`config.mk`:
```
export PLATFORM = asap7
export DESIGN_NAME = serial_subtractor
export DESIGN_NICKNAME = d
export VERILOG_FILES = /design/src/rtl/serial_subtractor.sv
export SDC_FILE = /design/constraint.sdc
export NUM_CORES = 1
export LEC_CHECK = 0
export BUFFER_PORTS_ARGS = -buffer_cell BUFx2_ASAP7_75t_R
export CAP_MARGIN = 10
export CORE_MARGIN = 1
export CORE_UTILIZATION = 55
export CORNER = BC
export CTS_CLUSTER_SIZE = 20
export DETAILED_ROUTE_END_ITERATION = 8
export GPL_ROUTABILITY_DRIVEN = 1
export PLACE_DENSITY = 0.8
export SLEW_MARGIN = 0
export SYNTH_ARGS = -nofsm -noshare
export SYNTH_HDL_FRONTEND = slang
export SYNTH_SLANG_ARGS = --single-unit
```
`constraint.sdc`:
```
# times in ps, capacitances in fF
create_clock -name clk -period 273 [get_ports clk]
set_input_delay 54.6 -clock clk [delete_from_list [all_inputs] [get_ports clk]]
set_output_delay 54.6 -clock clk [all_outputs]
set_load 2 [all_outputs]
```
`src/rtl/serial_subtractor.sv`:
```
// Bit-serial subtractor: computes a - b one bit per clock, LSB first.
// Reports the modular difference, the unsigned borrow and the signed overflow.
module serial_subtractor #(
   parameter int WIDTH = 8
) (
   input  logic             clk,
   input  logic             rst,
   input  logic             start,
   input  logic [WIDTH-1:0] a,
   input  logic [WIDTH-1:0] b,
   output logic             busy,
   output logic             done,
   output logic [WIDTH-1:0] diff,
   output logic             borrow,
   output logic             ovf
);

   localparam int CW = (WIDTH > 1) ? $clog2(WIDTH) : 1;
   localparam logic [CW-1:0] LAST = CW'(WIDTH - 1);

   localparam logic [1:0] IDLE  = 2'd0;
   localparam logic [1:0] SHIFT = 2'd1;
   localparam logic [1:0] DONE  = 2'd2;

   logic [1:0]       state;
   logic [WIDTH-1:0] ra, rb;
   logic [CW-1:0]    cnt;
   logic             br;
   logic             ai, bi, d, br_nxt;

   always_comb begin
      ai     = ra[cnt];
      bi     = rb[cnt];
      d      = ai ^ bi ^ br;
      br_nxt = (~ai & bi) | (~(ai ^ bi) & br);
   end

   always_ff @(posedge clk) begin
      if (rst) begin
         state  <= IDLE;
         ra     <= '0;
         rb     <= '0;
         cnt    <= '0;
         br     <= 1'b0;
         diff   <= '0;
         borrow <= 1'b0;
         ovf    <= 1'b0;
      end else begin
         case (state)
            IDLE: begin
               if (start) begin
                  ra    <= a;
                  rb    <= b;
                  br    <= 1'b0;
                  cnt   <= '0;
                  state <= SHIFT;
               end
            end
            SHIFT: begin
               // Result bits enter at the MSB so the LSB lands at bit 0 after WIDTH shifts.
               diff <= {d, diff[WIDTH-1:1]};
               br   <= br_nxt;
               if (cnt == LAST) begin
                  state  <= DONE;
                  borrow <= br_nxt;
                  ovf    <= (ra[WIDTH-1] ^ rb[WIDTH-1]) & (d ^ ra[WIDTH-1]);
               end else begin
                  cnt <= cnt + CW'(1);
               end
            end
            DONE:    state <= IDLE;
            default: state <= IDLE;
         endcase
      end
   end

   assign busy = (state == SHIFT);
   assign done = (state == DONE);

endmodule
```
==> impl_metrics.tcl, run 1 <==
set metrics [dict create \
    grt_max_degree 37 \
    syn-num-nets 193 \
    core.rowCount 23 \
    fmax_mhz 3900 \
    viasPerCell 6.24 \
    gp_congestion 0.470 \
    synth_cells 173 \
    final_area_um2 25.4 \
    synthDistinctLibCells 22 \
    ys_seq_area_share_pct 42.5 \
    crit_chain "BUFx3 -> NAND2x1 -> OA211x2 -> OR3x1 -> OA21x2 -> FAx1 -> BUFx3 -> INVx1 -> AND3x1 -> OR3x1 -> OA211x2" \
    place_inst 241 \
    timing_hold_violations_final 0 \
    cp.arrival_ps 293 \
    area_delta_synth_final_pct 15.5 \
    root_buffer "BUFx2" \
    worstMarginPinSlew_ps 118 \
    status "complete, no violations" \
    yosysWarnings 1 \
    clockBufferDepth 2 \
    routed_wl_um 367 \
    cts.sinks 32 \
    grt_pass1_vias 1524 \
    clock_latency_ps 37 \
    path_delay_family "compound AO/OA/AOI/OAI gates" \
    worstSetupPathType "reg2reg" \
    final_cells 249 \
    min_path_type "in2reg" \
    ant_nets 0 \
    tns_ps 0 \
    start_util_pct 56.5 \
    drive_above_1_share_pct 43.8 \
    end_kind "register" \
    min_period_over_period_pct 93.9 \
    io-pin-count 31 \
    setup_violations 0 \
    htree_levels 2 \
    worst-path-max-fanout 11 \
    wl_per_cell_um 1.47 \
    report.final.slew_viol_count 0 \
    synth-async-reset-ratio_pct 0 \
    leakage_nw 15.6 \
    synth-seq-cells 32 \
    postCtsResizedCells 0 \
    cp_num_buf_inv 3 \
    dpl.hpwl_um 272 \
    finalWorstSetupSlack_ps 16.8 \
    finalPower_mw 0.383 \
    post-cts-setup-buffer-count 0 \
    fp.coreArea_um2 38.9 \
    clk_pin_slew_ps 21 \
    post_dp_cell_area_um2 24.7 \
    grt_first_pass_wirelength_um 621 \
    drtIter0Drc 38 \
    grt_remaining_overflow 0 \
    critPathSlowestCell "DFFHQNx1" \
    dr.pass1.iters 4 \
    grt_setup_unrepaired "no" \
    cpPeakStageDelay_ps 52 \
    skew_ps 3.07 \
    fp.dieArea_um2 69.2 \
    worst_ir_drop_vdd_mv 4.41 \
    cts_tree "done" \
    gr-usage-all-layers_pct 7.10 \
    ctsHoldBuffers 0 \
    fin_nets 223 \
    n_antenna_cell 0 \
    dp_slack_ps 5.47 \
    vias 1555 \
    slew_headroom_pct 63.0 \
    die_x_um 8.32 \
    drc 0 \
    required_ps 309 \
    synthFlopType "DFFHQNx1" \
    min_period_ps 256 \
    powerDensity_nw_per_um2 15100 \
    cap_violations 0 \
    start_kind "register" \
    synth_area_um2 22.0 \
    die_h_um 8.32 \
    numPortBuffers 30 \
    avgSynthCellArea_um2 0.127 \
    cts_buffers 5 \
]
area by class of cell:
type / count / area [um^2]
Fill cell: 201 / 13.5
Sequential cell: 32 / 9.33
Multi-Input combinational cell: 100 / 10.1
Inverter: 28 / 1.28
Clock buffer: 7 / 0.598
Timing Repair Buffer: 36 / 2.71
Tap cell: 46 / 1.34
power by group:
group          switching (mW)  leakage [nW]  internal [mW]
registers             0.00985          5.18          0.192
clock network          0.0573         0.391         0.0422
logic                  0.0374          9.99         0.0442
cells by family after synthesis:
family                     after synthesis  share of synthesized area (%)
AOI/OAI and AO/OA                       53                           26.7
and+or+nand+nor                         46                           18.4
buffers and inverters                   41                           11.5
DFF                                     32                           42.5
adders and majority gates                1                          0.929
stage by stage:
step	hold slack (ps)	utilization, %
2_1_floorplan	49.3	-
3_3_place_gp	51.5	63.5
3_5_place_dp	51.5	63.5
4_1_cts	23.4	65.0
5_1_grt	21.6	65.2
6_report	23.9	65.2
path summary, 6_finish.rpt:
kind | startpoint | end | slack, ps | depth (start not counted)
setup / recovery | cnt[1]$_SDFFE_PP0P_ | ovf$_SDFFE_PP0P_ | 17 | 11
hold / removal | rst | state[0]$_SDFFE_PP0P_ | 24 | 2
setup reg to reg | cnt[1]$_SDFFE_PP0P_ | ovf$_SDFFE_PP0P_ | 17 | 11
hold reg to reg | borrow$_SDFFE_PP0P_ | borrow$_SDFFE_PP0P_ | 52 | 2
layer usage:
metal	share of wire (%)	routed length, um	up-vias	global-route usage (%)
M1	-	-	638	-
M2	34	126	807	13.5
M3	51	188	89	14.8
M4	9.3	34	21	3.72
M5	4.4	16	0	2.56
M6	0	0	0	0
M7	0	0	-	0
cells in the final DEF (no fill, tap or decap), types with 2 or more instances in the layout:
cell type | netlist | routed
OA211x2 | 35 | 35
BUFx2 | 6 | 35
DFFHQNx1 | 32 | 32
INVx1 | 26 | 26
NAND2x1 | 26 | 26
AO21x1 | 9 | 9
OR3x1 | 8 | 8
BUFx3 | 3 | 6
NOR2x1 | 4 | 4
OA21x2 | 4 | 4
AND2x2 | 3 | 3
AND3x1 | 3 | 3
OAI21x1 | 2 | 2
AO32x1 | 2 | 2
BUFx4f | 1 | 2
sequential cells by signal, summed over array words and instances (netlist names):
signal	count
diff	8
ra	8
rb	8
cnt	3
state	2
borrow	1
br	1
ovf	1
cells in the mapped netlist, drive strengths merged (3+ instances only):
cell,instances,area [um^2]
NAND2,26,2.27
DFFHQN,32,9.33
OA211,35,4.08
NOR2,4,0.350
AND3,3,0.262
OR3,9,0.802
INV,28,1.28
BUF,13,1.25
AND2,3,0.262
AO21,9,0.787
OA21,4,0.408
No activity file was read; power rests on OpenSTA's default activity.
==> inputs of run 2 (changes only) <==
--- a/config.mk
+++ b/config.mk
@@ -5,6 +5,7 @@
 export SDC_FILE = /design/constraint.sdc
 export NUM_CORES = 1
 export LEC_CHECK = 0
+export ABC_AREA = 1
 export BUFFER_PORTS_ARGS = -buffer_cell BUFx2_ASAP7_75t_R
 export CAP_MARGIN = 10
 export CORE_MARGIN = 1
==> impl_metrics.tcl, run 2 <==
set metrics [dict create \
    tns_ps 0 \
    post-cts-setup-buffer-count 0 \
    largest_registers "diff: 8 flops, ra: 8 flops, rb: 8 flops" \
    cts.sinks 32 \
    cp-startpoint "cnt[1]$_SDFFE_PP0P_" \
    gp_congestion 0.474 \
    fmax_mhz 4170 \
    r2r-start "cnt[1]$_SDFFE_PP0P_" \
    wl_m3_um 173 \
    status "complete, no violations" \
    syn-num-nets 194 \
    synth_cells 174 \
    min_period_ps 240 \
    clockBufferDepth 2 \
    grt_first_pass_wirelength_um 587 \
    post-synth-top-count-cell "DFFHQNx1" \
    clock_latency_ps 37 \
    worstMarginPinSlew_ps 69.1 \
    synth_area_um2 23.3 \
    area_delta_synth_final_pct 14.0 \
    dp_slack_ps 29.6 \
    wl_per_cell_um 1.37 \
    dr.pass1.iters 2 \
    leakage_nw 15.0 \
    synth_top_area_share_pct 40.1 \
    finalWorstSetupSlack_ps 32.9 \
    cap_violations 0 \
    final_area_um2 26.5 \
    synthFlopType "DFFHQNx1" \
    yosysWarnings 1 \
    cp.arrival_ps 277 \
    cts_buffers 5 \
    layout_common_cells "BUFx2 (37), DFFHQNx1 (32), OA21x2 (31)" \
    root_buffer "BUFx2" \
    numPortBuffers 30 \
    skew_ps 2.46 \
    report.final.slew_viol_count 0 \
    htree_levels 2 \
    dpl.hpwl_um 270 \
    slew_headroom_pct 78.4 \
    avgSynthCellArea_um2 0.134 \
    fp.coreArea_um2 39.9 \
    worstSetupPathType "reg2reg" \
    min-delay-start "b[5]" \
    drtIter0Drc 17 \
    cts_tree "done" \
    swShare_pct 29.8 \
    drc 0 \
    n_antenna_cell 0 \
    fin_nets 225 \
    core.rowCount 23 \
    powerDensity_nw_per_um2 14700 \
    m2_length_um 119 \
    gr-usage-all-layers_pct 6.66 \
    min_path_type "in2reg" \
    fp.dieArea_um2 72.3 \
    required_ps 309 \
    routed_wl_um 346 \
    setup_violations 0 \
    grt_setup_unrepaired "no" \
    min_period_over_period_pct 87.9 \
    worst_ir_drop_vdd_mv 3.61 \
    clkPwrFrac_pct 25.9 \
    grt_pass1_vias 1405 \
    switchingPower_mw 0.116 \
    p_seq_share_pct 51.8 \
    hold_ws_ps 29.9 \
    synth_top_area_cell "DFFHQNx1" \
    synthTopCellsByCount "DFFHQNx1 (32), OA21x2 (31), AOI21x1 (24), INVx1 (19), OAI21x1 (15)" \
    p_int_mw 0.274 \
    grt_max_degree 33 \
    ys_seq_area_share_pct 40.1 \
    vias 1454 \
    ant_nets 0 \
    io-pin-count 31 \
    die_x_um 8.50 \
    wl_m4_um 37 \
    synth-seq-cells 32 \
    ctsHoldBuffers 0 \
    grt_remaining_overflow 0 \
    synthDistinctLibCells 22 \
    synth_area_leaders "DFFHQNx1 (40%), OA21x2 (14%), AOI21x1 (12%), OAI21x1 (7.5%), NOR2x1 (4.5%)" \
    viasPerCell 5.77 \
    layout_commonest_cell "BUFx2" \
    drive_above_1_share_pct 43.7 \
    postCtsResizedCells 0 \
    timing_hold_violations_final 0 \
    end_kind "register" \
    synth-async-reset-ratio_pct 0 \
    post_dp_cell_area_um2 25.9 \
    die_h_um 8.50 \
    worst-path-max-fanout 12 \
    pwr-share-comb_pct 22.3 \
    clk_pin_slew_ps 21 \
    start_util_pct 58.3 \
    start_kind "register" \
]
-- run 2: cell type report --
cell class                      count  area [um^2]
Inverter                           25         1.24
Multi-Input combinational cell    108         11.5
Timing Repair Buffer               33         2.45
Sequential cell                    32         9.33
Clock buffer                        8        0.627
Fill cell                         208         13.4
Tap cell                           46         1.34
-- run 2: path summary, 6_finish.rpt --
path | to | slack [ps] | cells past startpoint
setup / recovery | ovf$_SDFFE_PP0P_ | 33 | 10
hold / removal | rb[5]$_SDFFE_PP0P_ | 30 | 3
setup reg to reg | ovf$_SDFFE_PP0P_ | 33 | 10
hold reg to reg | rb[2]$_SDFFE_PP0P_ | 37 | 1
-- run 2: layer usage --
layer,part of all wire [%],track usage [%],vias to the layer above
M4,11,3.75,19
M3,50,13.5,62
M2,34,12.5,749
M5,4.6,2.88,0
M6,0,0,0
M7,0,0,-
M1,-,-,624
-- run 2: cells by family after synthesis --
group | after synthesis | share of synthesized area, %
compound gates | 74 | 35.0
buf+inv | 34 | 10.3
simple gates | 33 | 13.7
flops | 32 | 40.1
fa+ha+maj | 1 | 0.878
-- run 2: power by group through the flow --
stage	Clock [mW]	Sequential (mW)	Combinational (mW)
final	0.101	0.202	0.0871
after global routing	0.107	0.203	0.0915
after detailed placement	0	0.209	0.0877
after floorplan	0	0.209	0.0761
after global placement	0	0.209	0.0865
after CTS	0.102	0.202	0.0879
-- run 2: per-stage QoR --
| stage | cells | power [mW] | utilization [%] |
|---|---|---|---|
| floorplan | 174 | 0.285 | - |
| global placement | 244 | 0.295 | 64.9 |
| detailed placement | 244 | 0.297 | 64.9 |
| CTS | 252 | 0.392 | 66.5 |
| global route | 252 | 0.401 | 66.5 |
| finish | 252 | 0.390 | 66.5 |
-- run 2: worst max-delay path: stages (launching register included) --
cell and delay, ps:
DFFHQNx1 41, BUFx3 26, NOR2x1 16, OAI21x1 13, AOI21x1 10, NOR2x1 14, FAx1 60, NAND2x1 23
OAI22x1 11, OAI21x1 15, NOR2x2 8
==> inputs of run 3 (changes only) <==
--- a/config.mk
+++ b/config.mk
@@ -15,6 +15,7 @@
 export DETAILED_ROUTE_END_ITERATION = 8
 export GPL_ROUTABILITY_DRIVEN = 1
 export PLACE_DENSITY = 0.8
+export RECOVER_POWER = 25
 export SLEW_MARGIN = 0
 export SYNTH_ARGS = -nofsm -noshare
 export SYNTH_HDL_FRONTEND = slang
==> impl_metrics.tcl, run 3 (same netlist as run 2, synthesis figures left out) <==
set metrics [dict create \
    start_util_pct 58.3 \
    seq_area_um2 9.33 \
    largest_registers "diff: 8 flops, ra: 8 flops, rb: 8 flops" \
    status "complete, no violations" \
    cts_buffers 5 \
    layout_common_cells "BUFx2 (39), DFFHQNx1 (32), OA21x2 (31)" \
    clockBufferDepth 2 \
    finalPower_mw 0.390 \
    p_int_mw 0.274 \
    wl_per_cell_um 1.37 \
    worst-path-max-fanout 12 \
    die_h_um 8.50 \
    n_antenna_cell 0 \
    powerDensity_nw_per_um2 14800 \
    viasPerCell 5.81 \
    swShare_pct 29.7 \
    switchingPower_mw 0.116 \
    cts.sinks 32 \
    m2_length_um 120 \
    grt_pass1_vias 1405 \
    worst_ir_drop_vdd_mv 3.60 \
    cp.arrival_ps 283 \
    gr-usage-all-layers_pct 6.66 \
    wl_m3_um 173 \
    cpPeakStageDelay_ps 60 \
    final_core_util_pct 66.1 \
    multi_input_area_um2 11.4 \
    postCtsResizedCells 0 \
    fmax_mhz 4050 \
    htree_levels 2 \
    leakage_nw 14.8 \
    reg2reg_slack_ps 26 \
    gp_congestion 0.474 \
    worstMarginPinSlew_ps 69.7 \
    grt_first_pass_wirelength_um 587 \
    vias 1463 \
    pwr-share-comb_pct 22.3 \
    drc 0 \
    routed.top_layer "M5" \
    routed_wl_um 346 \
    tns_ps 0 \
    die_x_um 8.50 \
    clkPwrFrac_pct 25.9 \
    min_path_type "in2reg" \
    ant_nets 0 \
    post-cts-setup-buffer-count 0 \
    drive_above_1_share_pct 42.7 \
    crit_chain "BUFx2 -> NOR2x1 -> OAI21x1 -> AOI21x1 -> NOR2x1 -> FAx1 -> NAND2x1 -> OAI22x1 -> OAI21x1 -> NOR2x2" \
    fillCellCount 209 \
    skew_ps 2.49 \
    ctsHoldBuffers 0 \
    worstSetupPathType "reg2reg" \
    io-pin-count 31 \
    required_ps 309 \
    min_period_over_period_pct 90.4 \
    timing_hold_violations_final 0 \
    layout_commonest_cell "BUFx2" \
    cts_tree "done" \
    grt_remaining_overflow 0 \
    root_buffer "BUFx2" \
    grt_setup_unrepaired "no" \
    fin_nets 225 \
    end_kind "register" \
    start_kind "register" \
    setup_violations 0 \
    wl_m4_um 36 \
    critPathSlowestCell "FAx1" \
    min_period_ps 247 \
    slew_headroom_pct 78.2 \
    cap_violations 0 \
    clk_pin_slew_ps 21 \
    dr.pass1.iters 2 \
    fp.dieArea_um2 72.3 \
    p_seq_share_pct 51.9 \
    clock_latency_ps 37 \
    report.final.slew_viol_count 0 \
    drtIter0Drc 21 \
    core.rowCount 23 \
    fp.coreArea_um2 39.9 \
    numPortBuffers 30 \
    area_delta_synth_final_pct 13.4 \
    final_area_um2 26.4 \
    post_dp_cell_area_um2 25.9 \
    dpl.hpwl_um 270 \
    grt_max_degree 33 \
]
## run 3: cell count changes in the layout (fill, tap and decap cells not counted)
cell / previous run / this run
NOR2x1: 12 / 13
BUFx2: 37 / 39
BUFx3: 3 / 1
NOR2x2: 4 / 3
NAND2x1: 9 / 10
NAND2x2: 1 / 0
## run 3: critical path, delay by kind of cell, from the launching register on
kind	cells	cell delay, ps
simple gates	4	63
compound gates	4	51
buf+inv	1	31
flops	1	41
fa+ha+maj	1	60
## run 3: layout make-up
| type | count | area share (%) |
|---|---|---|
| Tap cell | 46 | 5.09 |
| Timing Repair Buffer | 33 | 9.18 |
| Multi-Input combinational cell | 108 | 43.3 |
| Inverter | 25 | 4.70 |
| Clock buffer | 8 | 2.38 |
| Sequential cell | 32 | 35.4 |
## run 3: power groups by stage
stage          Combinational [mW]  Sequential, mW  Clock, mW
6_report                   0.0868           0.202      0.101
5_1_grt                    0.0911           0.203      0.107
4_1_cts                    0.0879           0.202      0.102
3_5_place_dp               0.0877           0.209          0
3_3_place_gp               0.0865           0.209          0
2_1_floorplan              0.0761           0.209          0
## run 3: metal layers
layer,vias to the layer above,track usage [%]
M6,0,0
M3,59,13.5
M2,761,12.5
M5,0,2.88
M1,624,-
M4,19,3.75
M7,-,0
## run 3: through the flow
stage	hold WS [ps]	setup WS, ps	instances
global placement	35.7	33.3	244
global route	27.8	15.1	252
detailed placement	36.6	29.6	244
floorplan	34.0	28.2	174
CTS	29.4	32.5	252
finish	30.0	26.3	252
## run 3: final timing paths
check                                         start            endpoint  cells past startpoint
worst min register to register   rb[2]$_SDFFE_PP0P_  rb[2]$_SDFFE_PP0P_                      1
worst min-delay path                           b[5]  rb[5]$_SDFFE_PP0P_                      3
worst max register to register  cnt[1]$_SDFFE_PP0P_    ovf$_SDFFE_PP0P_                     10
worst max-delay path            cnt[1]$_SDFFE_PP0P_    ovf$_SDFFE_PP0P_                     10
